**src/rtl/noc_pkg.sv**
```systemverilog
// Shared mesh-router types: flit format, port indices and allocator state.
package noc_pkg;

  localparam int FLIT_W    = 20;
  localparam int NUM_PORTS = 5;

  localparam int PORT_N     = 0;
  localparam int PORT_E     = 1;
  localparam int PORT_S     = 2;
  localparam int PORT_W     = 3;
  localparam int PORT_LOCAL = 4;

  // Flit type lives in the top two bits of every flit.
  typedef enum logic [1:0] {
    HEAD   = 2'b00,
    BODY   = 2'b01,
    TAIL   = 2'b10,
    SINGLE = 2'b11
  } flit_type_e;

  typedef enum logic {
    IDLE   = 1'b0,
    LOCKED = 1'b1
  } alloc_state_e;

  function automatic flit_type_e flit_type(input logic [FLIT_W-1:0] flit);
    return flit_type_e'(flit[FLIT_W-1:FLIT_W-2]);
  endfunction

endpackage

```
**src/rtl/rr_arbiter.sv**
```systemverilog
// Combinational round-robin picker: search starts one past ptr and wraps.
// Zero latency; no flow control, the caller decides whether the winner is used.
module rr_arbiter #(
  parameter int NUM_IN = 5,
  parameter int IDX_W  = $clog2(NUM_IN)
) (
  input  logic [NUM_IN-1:0] req,
  input  logic [IDX_W-1:0]  ptr,
  output logic [NUM_IN-1:0] gnt,
  output logic [IDX_W-1:0]  win_idx,
  output logic              gnt_vld
);

  logic [IDX_W-1:0] cand;

  always_comb begin
    gnt     = '0;
    win_idx = '0;
    gnt_vld = 1'b0;
    cand    = '0;
    for (int k = 1; k <= NUM_IN; k++) begin
      cand = IDX_W'((int'(ptr) + k) % NUM_IN);
      if (!gnt_vld && req[cand]) begin
        gnt_vld       = 1'b1;
        gnt[cand]     = 1'b1;
        win_idx       = cand;
      end
    end
  end

endmodule

```
**src/rtl/out_port_allocator.sv**
```systemverilog
// Per-output switch allocator with wormhole lock and downstream credit counter.
// Grant is combinational (0-cycle); forwarding stalls while credit_cnt is 0.
module out_port_allocator
  import noc_pkg::*;
#(
  parameter int NUM_IN  = 5,
  parameter int CREDITS = 4,
  parameter int CNT_W   = $clog2(CREDITS + 1)
) (
  input  logic              clk,
  input  logic              RST,
  input  logic [NUM_IN-1:0] req,
  input  logic [NUM_IN-1:0] req_tail,
  input  logic [NUM_IN-1:0] req_head,
  input  logic              ci,
  output logic [NUM_IN-1:0] grant,
  output logic              vo,
  output logic [CNT_W-1:0]  credit_cnt,
  output logic              locked,
  output logic [2:0]        owner,
  output logic              err
);

  localparam int IDX_W = $clog2(NUM_IN);

  alloc_state_e     state_q, state_d;
  logic [CNT_W-1:0] cnt_q, cnt_d;
  logic [IDX_W-1:0] rr_q, rr_d;
  logic [IDX_W-1:0] owner_q, owner_d;
  logic             err_q, err_d;

  logic [NUM_IN-1:0] arb_gnt;
  logic [IDX_W-1:0]  arb_idx;
  logic              arb_vld;
  logic              credit_ok;

  // Body flits carry no head flag, so they never start a new allocation.
  rr_arbiter #(
    .NUM_IN (NUM_IN),
    .IDX_W  (IDX_W)
  ) u_rr_arbiter (
    .req     (req & req_head),
    .ptr     (rr_q),
    .gnt     (arb_gnt),
    .win_idx (arb_idx),
    .gnt_vld (arb_vld)
  );

  assign credit_ok = (cnt_q != '0);

  always_comb begin
    grant   = '0;
    state_d = state_q;
    rr_d    = rr_q;
    owner_d = owner_q;
    unique case (state_q)
      IDLE: begin
        if (arb_vld && credit_ok) begin
          grant   = arb_gnt;
          rr_d    = arb_idx;
          owner_d = arb_idx;
          if (!req_tail[arb_idx]) state_d = LOCKED;
        end
      end
      LOCKED: begin
        if (req[owner_q] && credit_ok) begin
          grant[owner_q] = 1'b1;
          if (req_tail[owner_q]) state_d = IDLE;
        end
      end
      default: state_d = IDLE;
    endcase
    // Registered state is already cleared during reset, but req may not be.
    if (!RST) grant = '0;
  end

  assign vo = |grant;

  always_comb begin
    cnt_d = cnt_q;
    err_d = err_q;
    if (vo && !ci) begin
      cnt_d = cnt_q - CNT_W'(1);
    end else if (ci && !vo) begin
      if (cnt_q == CNT_W'(CREDITS)) err_d = 1'b1;
      else                          cnt_d = cnt_q + CNT_W'(1);
    end
  end

  always_ff @(posedge clk or negedge RST) begin
    if (!RST) begin
      state_q <= IDLE;
      cnt_q   <= CNT_W'(CREDITS);
      rr_q    <= IDX_W'(NUM_IN - 1);
      owner_q <= '0;
      err_q   <= 1'b0;
    end else begin
      state_q <= state_d;
      cnt_q   <= cnt_d;
      rr_q    <= rr_d;
      owner_q <= owner_d;
      err_q   <= err_d;
    end
  end

  assign credit_cnt = cnt_q;
  assign locked     = (state_q == LOCKED);
  assign owner      = 3'(owner_q);
  assign err        = err_q;

endmodule

```
**config.mk**
```make
export PLATFORM = ihp-sg13g2
export DESIGN_NAME = out_port_allocator
export DESIGN_NICKNAME = d
export VERILOG_FILES = /design/src/rtl/noc_pkg.sv /design/src/rtl/rr_arbiter.sv /design/src/rtl/out_port_allocator.sv
export SDC_FILE = /design/constraint.sdc
export NUM_CORES = 1
export LEC_CHECK = 0
export BUFFER_PORTS_ARGS = -buffer_cell sg13g2_buf_2
export CAP_MARGIN = 10
export CORE_AREA = 24 24 96 99
export DETAILED_ROUTE_END_ITERATION = 12
export DIE_AREA = 0 0 120 123
export PLACE_DENSITY = 0.88
export SYNTH_ARGS = -nofsm -noshare
export SYNTH_HDL_FRONTEND = slang
export SYNTH_HIERARCHICAL = 1
export SYNTH_SLANG_ARGS = --single-unit
```
**constraint.sdc**
```tcl
create_clock -name clk -period 3.1 [get_ports clk]
set_input_delay 0.155 -clock clk [delete_from_list [all_inputs] [get_ports clk]]
set_output_delay 0.155 -clock clk [all_outputs]
set_load 0.02 [all_outputs]
```
== Word-level counts from Yosys, hierarchy flattened ==
Index checks and enable logic that the tools add are counted.

* Register bits after elaboration: 11
* Bits of input ports: 18
* Output and inout bits: 14
* Logic and storage cells: 120

* Add/subtract/negate cells: 7
* Reductions and logical operators: 26
* Divide/modulo/power cells: 5
* Eq/ne operators: 2
* Magnitude comparators: 13
* Muxes and demuxes: 55
* Bitwise operators: 7

{| class="wikitable"
|+ Operators by type and width
! kind !! count
|-
| 32-bit by 4-bit remainder unit with 32-bit output (second input constant) || 5
|-
| 5-bit 2-to-1 mux || 8
|-
| 3-bit by 4-bit < comparator with 1-bit output (second input constant) || 7
|-
| 1-bit binary-select mux with 3-bit select || 8
|-
| 3-bit 2-to-1 mux || 8
|-
| 1-bit 2-to-1 mux || 23
|-
| 5-bit bitwise OR || 4
|-
| 1-bit demux with 3-bit select || 6
|-
| 3-bit by 1-bit >= comparator with 1-bit output (second input constant) || 6
|-
| 1-bit logical AND || 14
|-
| 5-bit case mux with 2 select lines || 1
|-
| 3-bit by 2-bit adder with 4-bit output (second input constant) || 2
|-
| 3-bit by 3-bit adder with 4-bit output (second input constant) || 2
|-
| 1-bit zero test || 6
|-
| 5-bit bitwise AND || 1
|-
| 5-bit OR reduction || 1
|-
| 3-bit by 1-bit adder with 4-bit output (second input constant) || 1
|-
| 2-bit AND reduction || 2
|-
| 3-bit by 1-bit adder with 3-bit output (second input constant) || 1
|-
| 3-bit == test (second input constant) || 1
|-
| 3-bit AND reduction || 1
|-
| 3-bit nonzero test || 1
|-
| 3-bit by 1-bit subtractor with 3-bit output (second input constant) || 1
|-
| 2-bit != test (second input constant) || 1
|-
| other kinds (3) || 4
|}

== Logic depth before layout (Yosys ltp) ==
Gate-level depths: netlist (run 1).

* Depth after elaboration: 26
* Mapped depth: 17
* Depth with buffers taken out: 14

== Hierarchy ==
Netlist (run 1), hierarchy kept.

{| class="wikitable"
|+ Modules (own cells, without submodules)
! module !! sequential area each (sq um) !! instances !! area an instance (sq um) !! cells an instance
|-
| rr_arbiter || 0.0 || 1 || 1746.7 || 163
|-
| out_port_allocator || 440.9 || 1 || 1520.4 || 112
|}

== Worst setup path before layout (run 1) ==
OpenSTA, ideal clock, no wires.

* Path type: flip-flop to flip-flop
* Start point: reg rr_q[0]
* End point: reg cnt_q[1] (netlist: credit_cnt[1])
* Buffers on the path: 2
* Library setup time: 133 ps
* Path slack: 993 ps
* Data arrival time: 1975 ps
* Stages on the path, launching flop included: 16
* Required time: 2967 ps
* Period minus slack after synthesis: 2107 ps
* Cells stage by stage: dfrbpq_1 -> buf_16 -> mux2_1 -> a22oi_1 -> and4_1 -> buf_4 -> nor2b_1 -> a221oi_1 -> a21o_1 -> o21ai_1 -> inv_1 -> a221oi_1 -> a21oi_1 -> nor2_2 -> nand2b_1 -> a221oi_1

* Elaborated cells between the ends (all ways): 79
* Classes of those cells: add/sub (5); div (5); order compare (10); eq/ne (1); mux (34); bitwise (4); reduce/logical (20)

{| class="wikitable"
|+ RTL lines
! item !! RTL line !! text
|-
| start: declaration || out_port_allocator.sv:28 || <nowiki>logic [IDX_W-1:0] rr_q, rr_d;</nowiki>
|-
| start signal: assignment || out_port_allocator.sv:94 || <nowiki>rr_q <= IDX_W'(NUM_IN - 1);</nowiki>
|-
| start signal: assignment || out_port_allocator.sv:100 || <nowiki>rr_q <= rr_d;</nowiki>
|-
| parallel branches: the longest is 16 deep, another holds 32-bit by 4-bit remainder unit with 32-bit output || n/a ||
|-
| 5-bit 2-to-1 mux * || rr_arbiter.sv:23 || <nowiki>if (!gnt_vld && req[cand]) begin</nowiki>
|-
| net arb_gnt[2] || out_port_allocator.sv:32 || <nowiki>logic [NUM_IN-1:0] arb_gnt;</nowiki>
|-
| 5-bit 2-to-1 mux * || out_port_allocator.sv:58 || <nowiki>if (arb_vld && credit_ok) begin</nowiki>
|-
| 5-bit case mux with 2 select lines * || out_port_allocator.sv:56 || <nowiki>unique case (state_q)</nowiki>
|-
| 5-bit 2-to-1 mux * || out_port_allocator.sv:74 || <nowiki>if (!RST) grant = '0;</nowiki>
|-
| 5-bit OR reduction * || out_port_allocator.sv:77 || <nowiki>assign vo = |grant;</nowiki>
|-
| net vo || out_port_allocator.sv:17 || <nowiki>output logic vo,</nowiki>
|-
| 1-bit zero test || out_port_allocator.sv:84 || <nowiki>end else if (ci && !vo) begin</nowiki>
|-
| 1-bit logical AND || out_port_allocator.sv:84 ||
|-
| 2-bit nonzero test (no source line) || n/a ||
|-
| 2-bit AND reduction (no source line) || n/a ||
|-
| end signal: assignment || out_port_allocator.sv:93 || <nowiki>cnt_q <= CNT_W'(CREDITS);</nowiki>
|-
| end signal: assignment || out_port_allocator.sv:99 || <nowiki>cnt_q <= cnt_d;</nowiki>
|-
| end: declaration || out_port_allocator.sv:27 || <nowiki>logic [CNT_W-1:0] cnt_q, cnt_d;</nowiki>
|}

Mark *: on every way through the listed nets, which the timed path passes. The select of a mux whose other input is x is not followed.
A chain may end at the register's enable or synchronous reset.

== Worst setup path after layout (run 1) ==
* Start point: reg rr_q[0]
* End point: out vo

* Elaborated cells between the ends (all ways): 72
* Classes of those cells: add/sub (5); div (5); order compare (10); mux (33); bitwise (4); reduce/logical (15)

{| class="wikitable"
|+ RTL lines
! item !! RTL line
|-
| parallel branches: the longest is 16 deep, another holds 32-bit by 4-bit remainder unit with 32-bit output || n/a
|-
| 5-bit 2-to-1 mux * || rr_arbiter.sv:23
|-
| net arb_gnt[1] || out_port_allocator.sv:32
|-
| 5-bit 2-to-1 mux * || out_port_allocator.sv:58
|-
| 5-bit case mux with 2 select lines * || out_port_allocator.sv:56
|-
| 5-bit 2-to-1 mux * || out_port_allocator.sv:74
|-
| 5-bit OR reduction * || out_port_allocator.sv:77
|-
| end: declaration || out_port_allocator.sv:17
|}

Marked as above.

==> metrics.txt, run 1 <==
FF+latch count, synth 9; worst endpoint required time 2.94 ns; Fin. Hold Viols 0; pin slew with the least headroom to its limit 0.323 ns; Worst slew margin 87.1%; DIE AREA 0.0148 mm²; clock share of power 4.2%; Worst EP arrival 2.61 ns; CTS tree done; WL/cell 24.5 µm; Finished Layout Cells 312; crit path cell chain buf_1 > buf_1 > mux2_1 > a22oi_1 > and2_1 > o21ai_1 > nor3_2 > a22oi_1 > o21ai_1 > nor2_1 > a221oi_1 > a21oi_1 > nor2_2 > nand2b_1 > buf_2; # DRC 0; IO buf count 31; Core ar. 0.00517 mm²; final setup TNS 0 ns; clock sinks 9; status complete, no violations; worst-skew pair later-pin latency 0.16 ns; fin nets 331; row cnt 19; Routed WL 7.64 mm; pwr dens 437 mW/mm²; Synthesis Warnings 4; fmax 361 MHz; worst clock skew 0.000221 ns; Syn-to-layout area delta 4.55%; DP Area 0.00337 mm²; Congestion Overflow GR 0; share of cells above drive strength 1 15.4%; Placer Congestion 0.572; Synth top cells by count nand2_1, o21ai_1, a21oi_1, and2_1, nor2_1; Synth top area share 13.5%; post_cts resized 0; Sw Ratio 51.3%; Fill cells 299; final worst path period need 2.77 ns; Post-Syn Area per Cell 11.9 µm²; Worst Slack Setup Final 0.330 ns; pins over their fanout limit 0; I/O Pins 32; Syn Nets 293; vias in the first global route 2054; Clk pin slew, worst setup/hold paths 0.04 ns; Worst setup EP type primary output; # Taps 0; Synth Instances 275; post-route cell area 0.00342 mm²; # diodes 0; Setup-failing EPs final 0; minimum setup slack among reg-to-reg paths 0.43 ns; prevailing post-synth register cell dfrbpq_1; CP max FO 8; die width 120 µm; internal power 727 µW; Synth area leaders dfrbpq_1, mux2_1, o21ai_1; first drt pass iteration count 4; fin crit share 89.3%; clock buffer depth 2; HP Class primary input to asynchronous set/reset pin; initial antenna violation count 0; first-pass GRT wire length 12.5 mm; # Post-CTS Setup Buffers 0; H-tree depth 1; Synth area leader dfrbpq_1; Reg power frac 18.1%; drt initial violations 239; sequential cell area fraction in the yosys report 13.5%; Die Y 123 µm; CTS Root Cell buf_4; Yosys cell types 35; MaxCap Viol Count 0; Lkg Pwr 0.124 µW; number of vias per cell 7.21; Final ANT Viol Nets 0; detailed-route via count 2249; CTS Buf Count 3; multi-input logic area 0.00239 mm²; RSZ-0062 raised after global routing no; Place WS 0.490 ns; Crit Path Category register to primary output; Worst path max stage delay 0.25 ns; dpl hpwl 6.24 mm; DP Cell Count 308; Initial Utilization 63.2%; Psw 766 µW; hold buffers post-CTS 0; slowest CP cell dfrbpq_1; Worst setup SP type register; Pins Over Slew Limit 0; Worst VDD drop 4020 µV; largest net degree at the start of global routing 9; combinational power share 77.7%; overall routing resource usage 7.00%; Seq. cell area 441 µm²; synthesized area 0.00327 mm²
## cells by family (layout without fill, tap and decap cells)
group                  Yosys count  count (layout)  share of synthesized area, %
flip-flops                       9               9                          13.5
multiplexers                    15              15                          9.61
AND/OR/NAND/NOR                136             136                          38.4
AO/OA/AOI/OAI                   77              77                          24.7
XOR/XNOR                         1               1                         0.444
buffers and inverters           37              74                          13.3
## per-layer routing
metal / wire, µm / vias up / part of all wire, % / track usage [%]
Metal5: 24 / - / 0.31 / 0
Metal4: 761 / 2 / 10 / 0.155
Metal3: 3470 / 153 / 45 / 10.6
Metal2: 3380 / 1021 / 44 / 18.0
Metal1: - / 1073 / - / -
## worst max-delay path, delay by kind of cell (launching register included)
kind	cells	cell delay, ns
flip-flops	1	0.25
AND/OR/NAND/NOR	5	0.75
buffers and inverters	3	0.49
AO/OA/AOI/OAI	6	0.71
multiplexers	1	0.25
## sequential cells by signal (all words and copies together) (netlist names)
signal	count
locked	1
credit_cnt	3
err	1
rr_q	3
owner	1
## cell usage in the layout, fill, tap and decap left out, types with 17 or more instances in the layout
cell / n
and2_1: 19
inv_1: 19
a21oi_1: 20
nand3_1: 17
buf_1: 19
o21ai_1: 23
nand2_1: 23
nor2_1: 19
buf_2: 32
a22oi_1: 17
## power by group through the flow
stage / logic [µW] / clock network, µW / registers, µW
2_1_floorplan: 980 / 0 / 277
3_3_place_gp: 1120 / 0 / 270
3_5_place_dp: 1130 / 0 / 272
4_1_cts: 1140 / 63.8 / 270
5_1_grt: 1260 / 67.1 / 278
6_report: 1160 / 62.5 / 271
## final cells by class
class | count | area share, %
multi-input combinational | 229 | 70.0
sequential | 9 | 12.9
timing repair buffer | 51 | 12.5
inverter | 19 | 3.08
clock buffer | 3 | 1.27
clock inverter | 1 | 0.159
## worst paths after layout
| kind | startpoint | endpoint | cells past startpoint |
|---|---|---|---|
| max | rr_q[0] | vo | 15 |
| max in group asynchronous | RST | owner[2] | 2 |
| min reg2reg | err | err | 2 |
| max reg2reg | rr_q[2] | credit_cnt[1] | 16 |
| min in group clk | ci | err | 3 |
| min | RST | credit_cnt[0] | 1 |
## through the flow
step | power (µW) | hold WS, ns | utilization, %
floorplan | 1260 | 0.252 | -
global placement | 1390 | 0.275 | 65.1
detailed placement | 1400 | 0.299 | 65.1
CTS | 1470 | 0.227 | 66.1
global route | 1610 | 0.238 | 66.1
finish | 1490 | 0.236 | 66.1
Note: power is estimated with default switching activity, not from simulation.
==> inputs of run 2 (changes only) <==
CORE_AREA = 24 24 99 102   (was 24 24 96 99)
DIE_AREA = 0 0 123 126   (was 0 0 120 123)
PLACE_DENSITY = 0.82   (was 0.88)
==> metrics.txt, run 2 (synthesized netlist as in run 1, its figures left out) <==
Initial Utilization 60.8%; Final Power 1500 µW; HP Class primary input to register; clock sinks 9; Worst slew margin 87.6%; post_cts resized 0; Sw Ratio 51.4%; Placer Congestion 0.552; number of vias per cell 6.94; Crit Path Category register to primary output; Seq. cell area 441 µm²; Lkg Pwr 0.135 µW; commonest non-fill, non-tap cells in the layout buf_2, o21ai_1, nand2_1; Final ANT Viol Nets 0; status complete, no violations; first-pass GRT wire length 12.5 mm; Clk pin slew, worst setup/hold paths 0.04 ns; Core ar. 0.00538 mm²; # diodes 0; drt initial violations 269; initial antenna violation count 0; dpl hpwl 6.28 mm; I/O Pins 32; CTS Buf Count 3; Worst setup EP type primary output; Fill cells 315; worst clock skew 0.00305 ns; pin slew with the least headroom to its limit 0.310 ns; internal power 727 µW; fin crit share 87.0%; final worst path period need 2.70 ns; detailed-route via count 2166; Congestion Overflow GR 0; # DRC 0; Syn-to-layout area delta 4.55%; routed length on Metal4 735 µm; share of cells above drive strength 1 15.4%; Worst setup SP type register; # Taps 0; pwr dens 438 mW/mm²; combinational power share 77.9%; CP max FO 8; Psw 769 µW; fin nets 331; hold buffers post-CTS 0; H-tree depth 1; Setup-failing EPs final 0; die width 123 µm; vias in the first global route 2000; RSZ-0062 raised after global routing no; Worst VDD drop 2530 µV; Reg power frac 18.0%; Finished Layout Cells 312; WL/cell 25.0 µm; DP Cell Count 308; final hold slack 0.218 ns; first drt pass iteration count 4; worst endpoint required time 2.94 ns; multi-input logic area 0.00239 mm²; Die Y 126 µm; WL Metal2 3.66 mm; fmax 371 MHz; overall routing resource usage 6.78%; Fin. Hold Viols 0; worst-skew pair later-pin latency 0.16 ns; IO buf count 31; routed wl Metal3 3.41 mm; row cnt 19; CTS Root Cell buf_4; # Post-CTS Setup Buffers 0; Pins Over Slew Limit 0; Worst EP arrival 2.54 ns; clock share of power 4.1%; MaxCap Viol Count 0; DIE AREA 0.0155 mm²; Routed WL 7.82 mm; clock buffer depth 2; final setup TNS 0 ns; largest net degree at the start of global routing 9; pins over their fanout limit 0; CTS tree done; final core utilization 63.5%; leading cell type in the layout, fill and taps excluded buf_2
run 2: cell counts in the layout (fill, tap and decap cells not counted):
No cell type changed its count.
run 2: cell type report:
class,instances,area share [%]
Timing Repair Buffer,51,12.5
Clock inverter,1,0.159
Multi-Input combinational cell,229,70.0
Inverter,19,3.08
Clock buffer,3,1.27
Sequential cell,9,12.9
run 2: through the flow:
stage | instance area, µm² | worst slack (ns)
finish | 3420 | 0.402
global route | 3420 | 0.169
CTS | 3420 | 0.443
detailed placement | 3370 | 0.576
global placement | 3370 | 0.652
floorplan | 3270 | 0.993
run 2: worst paths after layout:
path	start	end	slack, ns	cells after the start
max	rr_q[0]	vo	0.40	16
min	ci	err	0.22	3
max reg2reg	rr_q[2]	credit_cnt[1]	0.48	15
min reg2reg	err	err	0.29	2
max in group asynchronous	RST	credit_cnt[2]	2.59	2
min in group asynchronous	RST	rr_q[0]	0.23	1
run 2: per-layer routing:
metal   global-route usage, %  up-vias  part of all wire (%)
Metal5                      0        -                  0.13
Metal4                  0.331        3                   9.4
Metal3                   9.69      140                    44
Metal2                   18.3      954                    47
Metal1                      -     1069                     -
run 2: power groups by stage:
stage / clock (µW) / combinational (µW) / sequential [µW]
6_report: 61.5 / 1170 / 269
5_1_grt: 67.4 / 1270 / 277
4_1_cts: 62.2 / 1140 / 270
3_5_place_dp: 0 / 1130 / 271
3_3_place_gp: 0 / 1130 / 269
2_1_floorplan: 0 / 980 / 277
run 2: critical path, cell delays in order, from the launching register on:
cell and delay [ns]:
dfrbpq_1 0.23, buf_2 0.14, buf_1 0.16, nor2b_1 0.16, mux2_1 0.15, a22oi_1 0.11, nor2_2 0.13, buf_1 0.20
a221oi_1 0.11, a21o_1 0.13, o21ai_1 0.12, inv_1 0.05, a221oi_1 0.17, a21oi_1 0.10, nor2_2 0.16, nand2b_1 0.13
buf_2 0.11
==> inputs of run 3 (changes only) <==
CORE_AREA = 24 24 95 98   (was 24 24 99 102)
DIE_AREA = 0 0 119 122   (was 0 0 123 126)
MAX_ROUTING_LAYER = Metal4   (was unset)
SYNTH_HIERARCHICAL = unset   (was 1)
==> metrics.txt, run 3 <==
initial antenna violation count 0; Synth top cells by count o21ai_1, nor2_1, a21oi_1, nand2_1, or2_1; CP max FO 8; multi-input logic area 0.00220 mm²; minimum setup slack among reg-to-reg paths 0.87 ns; Syn Nets 267; CTS Root Cell buf_4; Fill cells 287; first drt pass iteration count 4; Worst setup SP type register; I/O Pins 32; dpl hpwl 6.10 mm; CTS Buf Count 3; Final ANT Viol Nets 0; drt initial violations 269; share of cells above drive strength 1 15.4%; leading cell type in the layout, fill and taps excluded buf_2; Worst Slack Setup Final 0.613 ns; Congestion Overflow GR 0; fin crit share 80.2%; Setup-failing EPs final 0; CTS tree done; commonest non-fill, non-tap cells in the layout buf_2, o21ai_1, nor2_1; Seq. cell area 441 µm²; Synth area leader dfrbpq_1; Worst EP arrival 2.33 ns; largest net degree at the start of global routing 9; number of vias per cell 7.04; final setup TNS 0 ns; clock buffer depth 2; WL/cell 26.3 µm; IO buf count 31; synthesized area 0.00286 mm²; row cnt 18; worst clock skew 0.00827 ns; Syn-to-layout area delta 10.7%; pin slew with the least headroom to its limit 0.389 ns; Synth top area share 15.4%; Die Y 122 µm; DP Cell Count 281; worst endpoint required time 2.94 ns; clock sinks 9; detailed-route via count 2007; Reg2Reg Depth 11; sequential cell area fraction in the yosys report 15.4%; Fin. Hold Viols 0; Worst slew margin 84.5%; FF+latch count, synth 9; DP Area 0.00312 mm²; Worst setup EP type primary output; Core ar. 0.00480 mm²; Place WS 0.863 ns; # Post-CTS Setup Buffers 0; # diodes 0; prevailing post-synth register cell dfrbpq_1; pins over their fanout limit 0; most frequently used cell type in the post-synthesis netlist o21ai_1; # DRC 0; Crit Path Category register to primary output; Placer Congestion 0.599; HP Class primary input to register; fin nets 304; # Taps 0; Initial Utilization 59.6%; MaxCap Viol Count 0; Yosys cell types 37; worst-skew pair later-pin latency 0.17 ns; first-pass GRT wire length 11.8 mm; post_cts resized 0; final worst path period need 2.49 ns; RSZ-0062 raised after global routing no; Clk pin slew, worst setup/hold paths 0.04 ns; Synth Instances 249; worst reg2reg endpoint locked; post-route cell area 0.00317 mm²; H-tree depth 1; DIE AREA 0.0145 mm²; Synthesis Warnings 1; fmax 402 MHz; Synth area leaders dfrbpq_1, o21ai_1, nor2_1; hold depth 4; worst r2r src rr_q[0]; Finished Layout Cells 285; Post-Syn Area per Cell 11.5 µm²; Pins Over Slew Limit 0; status complete, no violations; hold_sp req_tail[4]; overall routing resource usage 9.89%; hold buffers post-CTS 0; die width 119 µm; vias in the first global route 1909; Worst Hold Path EP locked; Routed WL 7.50 mm
==> run 3: changes by cell type in the layout (fill, tap and decap cells not counted), sizes merged, moves of 6 or more <==
cell   before  now
nand2      23   17
o21ai      23   29
and2       19   12
nor4        3   10
or2         0   14
mux2       13    6
inv        20   11
==> run 3: worst max path at each step <==
stage	endpoint	slack (ns)	cells past startpoint	from
floorplan	grant[2]	1.40	10	rr_q[0]
global placement	grant[2]	0.98	12	rr_q[0]
detailed placement	grant[2]	0.86	12	rr_q[0]
CTS	grant[2]	0.66	12	rr_q[0]
global route	grant[2]	0.46	12	rr_q[0]
finish	grant[2]	0.61	12	rr_q[0]
==> run 3: area by class of cell <==
class	count	share of cell area, %
multi-input cells	212	69.6
flip-flops and latches	9	13.9
repair buffers	50	13.2
inverters	10	1.72
clock buffers	3	1.38
clock inverters	1	0.172
==> run 3: cells by family after synthesis <==
| group | after synthesis | synth area share [%] |
|---|---|---|
| xor+xnor | 4 | 2.03 |
| compound gates | 69 | 24.5 |
| simple gates | 130 | 42.6 |
| flops | 9 | 15.4 |
| buf+inv | 28 | 7.55 |
| mux | 9 | 7.81 |
==> run 3: worst max-delay path, cell delays in order (launching register included) <==
cell      delay [ns]
dfrbpq_1        0.19
buf_1           0.14
buf_1           0.15
nor2b_1         0.26
nand2_1         0.09
a221oi_1        0.31
or4_1           0.27
nor4_2          0.09
nor2b_2         0.16
nand2_2         0.12
nor4_1          0.18
a21o_1          0.11
buf_2           0.10
==> run 3: metrics by stage <==
stage	util, %	hold WS (ns)
2_1_floorplan	-	0.252
3_3_place_gp	64.9	0.273
3_5_place_dp	64.9	0.276
4_1_cts	65.9	0.217
5_1_grt	65.9	0.217
6_report	65.9	0.211
==> run 3: metal layers <==
layer	global-route usage [%]	wire [µm]	vias to the layer above	share of wire [%]
Metal1	-	-	975	-
Metal2	18.6	3700	915	49
Metal3	10.4	3220	117	43
Metal4	0.469	580	0	7.7
Metal5	-	0	-	0
Power of run 3 is not shown: default switching activity piles up to over one toggle a cycle in this logic, so the estimate is an artifact.
